--- src/rtl/trk_code_car_nco.sv ---
// trk_code_car_nco: carrier and code NCO pair producing chip/half-chip strobes and PRN epoch pulses.
// Loop-filter FCWs take effect only at epoch wrap so each integration runs at a constant rate.
module trk_code_car_nco #(
  parameter int          CODE_LEN     = 2046,
  parameter logic [31:0] INIT_PRN_FCW = 32'h0,
  parameter logic [31:0] INIT_CAR_FCW = 32'h0
) (
  input  logic        rx_clk,
  input  logic        rx_rst_n,
  input  logic        trk_en,
  input  logic [31:0] tx_prn_fcw,
  input  logic [31:0] tx_car_fcw,
  input  logic        fcw_load,
  input  logic [10:0] chip_init,
  output logic [31:0] car_phase,
  output logic [31:0] code_phase,
  output logic [10:0] code_chip,
  output logic        chip_strobe,
  output logic        half_chip_strobe,
  output logic        rx_prn_sop,
  output logic [15:0] epoch_cnt,
  output logic [31:0] prn_fcw_act,
  output logic [31:0] car_fcw_act
);
  localparam logic [10:0] LAST = 11'(CODE_LEN - 1);
  logic [32:0] code_sum;
  logic        carry;
  logic        wrap;
  logic        half;
  always_comb begin
    code_sum = {1'b0, code_phase} + {1'b0, prn_fcw_act};
    carry    = code_sum[32];
    wrap     = carry && code_chip == LAST;
    half     = !carry && !code_phase[31] && code_sum[31];
  end
  always_ff @(posedge rx_clk) begin
    if (!rx_rst_n) begin
      car_phase        <= '0;
      code_phase       <= '0;
      code_chip        <= '0;
      chip_strobe      <= 1'b0;
      half_chip_strobe <= 1'b0;
      rx_prn_sop       <= 1'b0;
      epoch_cnt        <= '0;
      prn_fcw_act      <= INIT_PRN_FCW;
      car_fcw_act      <= INIT_CAR_FCW;
    end else if (fcw_load) begin
      car_phase        <= '0;
      code_phase       <= '0;
      code_chip        <= chip_init <= LAST ? chip_init : '0;
      chip_strobe      <= 1'b0;
      half_chip_strobe <= 1'b0;
      rx_prn_sop       <= 1'b0;
      epoch_cnt        <= '0;
      prn_fcw_act      <= tx_prn_fcw;
      car_fcw_act      <= tx_car_fcw;
    end else if (trk_en) begin
      car_phase        <= car_phase + car_fcw_act;
      code_phase       <= code_sum[31:0];
      code_chip        <= carry ? (wrap ? '0 : code_chip + 11'd1) : code_chip;
      chip_strobe      <= carry;
      half_chip_strobe <= half;
      rx_prn_sop       <= wrap;
      // new loop-filter words are latched only on the epoch wrap
      if (wrap) begin
        epoch_cnt   <= epoch_cnt + 16'd1;
        prn_fcw_act <= tx_prn_fcw;
        car_fcw_act <= tx_car_fcw;
      end
    end else begin
      chip_strobe      <= 1'b0;
      half_chip_strobe <= 1'b0;
      rx_prn_sop       <= 1'b0;
    end
  end
endmodule

--- config.mk ---
export PLATFORM = ihp-sg13g2
export DESIGN_NAME = trk_code_car_nco
export DESIGN_NICKNAME = d
export VERILOG_FILES = /design/src/rtl/trk_code_car_nco.sv
export SDC_FILE = /design/constraint.sdc
export NUM_CORES = 1
export LEC_CHECK = 0
export ABC_AREA = 1
export BUFFER_PORTS_ARGS = -buffer_cell sg13g2_buf_2
export CAP_MARGIN = 20
export CORE_ASPECT_RATIO = 0.75
export CORE_MARGIN = 20
export CORE_UTILIZATION = 51
export CTS_CLUSTER_SIZE = 6
export DETAILED_ROUTE_END_ITERATION = 8
export PLACE_DENSITY = 0.79
export SLEW_MARGIN = 30
export SYNTH_ARGS = -nofsm -noshare
export SYNTH_HDL_FRONTEND = slang
export SYNTH_SLANG_ARGS = --single-unit
--- constraint.sdc ---
create_clock -name rx_clk -period 2.24 [get_ports rx_clk]
set_input_delay 0.336 -clock rx_clk [delete_from_list [all_inputs] [get_ports rx_clk]]
set_output_delay 0.336 -clock rx_clk [all_outputs]
set_load 0.05 [all_outputs]
==> metrics.md <==
| Metric | Value |
|---|---|
| DR vias/cell | 5.240 |
| DP Wirelength | 35,580 um |
| Layout net count | 2,133 |
| Post-CTS Hold Fix Bufs | 0 |
| Leakage power of the design | 810.3 nW |
| Clock Sinks | 158 |
| Fin Hold WS | 0.1298 ns |
| Worst Tran Pin Value | 0.2729 ns |
| Min-delay src | tx_car_fcw[13] |
| Total power | 8.285 mW |
| Primary FF master, synth | dfrbpq_1 |
| Die ar. | 0.05347 mm^2 |
| Clk buf depth | 3 |
| Post-DRT Antenna Nets | 0 |
| Number of I/O port buffers | 236 |
| Largest family of logic cells by synthesized area | simple AND/OR/NAND/NOR gates |
| Die Width | 260.4 um |
| Remaining routing DRC violations | 0 |
| Share of cells above drive strength 1 | 23.33% |
| Fmax | 362.6 MHz |
| Initial antenna violation count | 0 |
| Die Span Y | 205.3 um |
| CP most frequent cell | nand2_2 |
| Mapped Avg Cell Area | 13.16 um^2 |
| CP Capture Type | flop |
| Xor/xnor cell area share of the yosys netlist | 6.405% |
| WP buf/inv | 4 |
| Ys Warns | 1 |
| Global-route wire length before repair | 69,180 um |
| CTS tree | done |
| Max-fanout violation count | 1 |
| Post-route Metal2 wirelength | 24,360 um |
| Worst R2R End | code_chip[5]$_SDFFE_PN0P_ |
| Hold Path End | car_fcw_act[13]$_SDFFE_PN0P_ |
| Synth cell types | 28 |
| Placeable core area | 0.03573 mm^2 |
| Largest net degree at the start of global routing | 17 |
| Skew final | 0.005733 ns |
| R2R cell count | 39 |
| Failing checks | max-fanout violations, negative setup slack |
| Vias in the first global route | 10,680 |
| Fraction of the mapped netlist area in simple logic gates | 30.69% |
| Outcome | finished, violations left |
| Gate Count Post-Synth | 1,412 |
| Starting density of the core | 52.01% |
| CTS buffer count | 49 |
| Syn-to-layout area delta | 37.29% |
| Gpl congestion | 0.5870 |
| Final setup fails | 104 |
| GRT Util Overall | 10.77% |
| Post-Syn Area | 0.01858 mm^2 |
| Slowest stage cell, crit path | dfrbpq_2 |
| Num rows | 43 |
| Metal3 WL | 20,130 um |
| Global route total overflow | 0 |
| N_diodes | 0 |
| Final WS setup | -0.5176 ns |
| PwrDens | 324.7 mW/mm^2 |
| Crit path max-delay family | simple AND/OR/NAND/NOR gates |
| Top-Level Pins | 237 |
| Placed Cells | 1,976 |
| CP Max Fanout | 7 |
| R2r startpoint | code_phase[1]$_SDFFE_PP0P_ |
| CP required | 2.48 ns |
| Starting DRC count in detailed routing | 556 |
| RSZ-0062 raised after global routing | yes |
| Register area share after synthesis | 41.65% |
| Wire per inst | 22.24 um |
| N_taps | 0 |
| Rel. slew slack | 89.12% |
| Fillers | 1,741 |
| Final Instance Count excl. Fillers | 2,062 |
| Crit path DAT | 3.00 ns |
| Fin crit period | 2.758 ns |
| Max IR drop VDD | 0.01053 V |
| Final Hold Viols | 0 |
| Clock transition at the registers of the reported paths | 0.03 ns |
| Hold Crit Depth | 3 |
| Via count | 10,810 |
| Final period util | 123.1% |
| Setup TNS | -42.48 ns |
| Max stage delay on crit path | 0.20 ns |
| Root Buffer | buf_8 |
| Complex-gate fraction of the synthesized area | 11.60% |
| WL Metal4 | 1350 um |
| H-tree levels | 5 |
| Clock latency on the worst-skew pair | 0.37 ns |
| R2R setup slack | -0.52 ns |
| Crit start category | flop |
| Crit path kind | reg -> reg |
| Initial DRT Pass Iterations | 4 |
| Hold Crit Class | in -> reg |
| Number of synthesized register bits | 158 |
| Mux contribution to synthesized area | 0% |
| Max cap viols | 0 |
| Total wire length | 45,860 um |
| Slew Limit Fails | 0 |
## Yosys cell counts, types with 23 or more instances
cell type    n  area share (%)
a21oi_1    146             7.1
a22oi_1     40             2.3
buf_1       24            0.94
buf_4       33             2.6
dfrbpq_1   158              42
inv_1      148             4.3
nand2_1    337              13
nand2b_1    57             2.8
nand3_1     90             4.4
nor2_1     176             6.9
nor2b_1     23             1.1
o21ai_1     41             2.0
xnor2_1     34             2.7
xor2_1      48             3.7
## state kept, by name, indices dropped and copies added (netlist names)
register	count
car_phase	32
half_chip_strobe	1
car_fcw_act	32
epoch_cnt	16
code_phase	32
prn_fcw_act	32
code_chip	11
rx_prn_sop	1
chip_strobe	1
## layer usage
layer	part of all wire (%)	track usage, %
Metal2	53	26.55
Metal3	44	17.51
Metal5	0.044	0
Metal4	2.9	0.04110
## worst max path at each step
| stage | from | to | slack [ns] | cells past startpoint |
|---|---|---|---|---|
| floorplan | prn_fcw_act[1]$_SDFFE_PN0P_ | epoch_cnt[0]$_SDFFE_PP0P_ | -0.30 | 37 |
| global placement | code_phase[1]$_SDFFE_PP0P_ | car_fcw_act[7]$_SDFFE_PN0P_ | -0.45 | 38 |
| detailed placement | code_phase[1]$_SDFFE_PP0P_ | prn_fcw_act[4]$_SDFFE_PN0P_ | -0.50 | 38 |
| CTS | code_phase[1]$_SDFFE_PP0P_ | code_chip[5]$_SDFFE_PN0P_ | -0.44 | 37 |
| global route | code_phase[1]$_SDFFE_PP0P_ | code_chip[5]$_SDFFE_PN0P_ | -0.75 | 39 |
| finish | code_phase[1]$_SDFFE_PP0P_ | code_chip[5]$_SDFFE_PN0P_ | -0.52 | 39 |
## report_power, final
part | switching, mW | internal, mW
sequential | 0.0939 | 3.99
combinational | 0.698 | 0.359
clock | 0.984 | 2.16
## final cells by class
| class | instances | area, um^2 | area share, % |
|---|---|---|---|
| multi-input combinational | 1035 | 9467 | 37.10 |
| sequential | 158 | 7764 | 30.43 |
| timing repair buffer | 502 | 4743 | 18.59 |
| clock buffer | 57 | 1562 | 6.122 |
| tie | 158 | 1147 | 4.494 |
| inverter | 150 | 821.9 | 3.221 |
| clock inverter | 2 | 10.89 | 0.04267 |
## layout by cell type, fill, tap and decap left out, types with 46 or more instances in the layout
| cell type | instances |
|---|---|
| nand2_2 | 90 |
| xor2_1 | 48 |
| tiehi | 158 |
| buf_2 | 256 |
| buf_8 | 46 |
| a21oi_1 | 132 |
| inv_1 | 149 |
| nand2_1 | 268 |
| dfrbpq_1 | 145 |
| nand3_1 | 90 |
| nor2_1 | 159 |
| buf_1 | 221 |
| nand2b_1 | 57 |
## worst register-to-register path, delay by kind of cell, from the launching register on
| kind | cells | stage delay (ns) |
|---|---|---|
| buffers and inverters | 4 | 0.40 |
| XOR/XNOR | 1 | 0.14 |
| AO/OA/AOI/OAI | 1 | 0.07 |
| flip-flops | 1 | 0.20 |
| AND/OR/NAND/NOR | 33 | 1.88 |
## cells by family after synthesis
family,count (synthesis)
compound gates,229
xor+xnor,82
buf+inv,218
flops,158
other cells,1
simple gates,724
## through the flow
step                area, um^2  setup WS [ns]  utilization (%)
floorplan                19950        -0.3019                -
global placement         23040        -0.4459            64.47
detailed placement       23040        -0.5044            64.47
CTS                      24820        -0.4388            69.45
global route             25520        -0.7474            71.41
finish                   25520        -0.5176            71.41
## what timing repair did
action | in CTS | in global routing
hold endpoints to repair | 0 | 0
endpoints found under the setup margin | 101 | 112
gates cloned | 0 | 0
pin swaps | 3 | 20
setup buffers | 2 | 30
gates resized for setup | 33 | 73
Note: power is estimated with default switching activity, not from simulation.
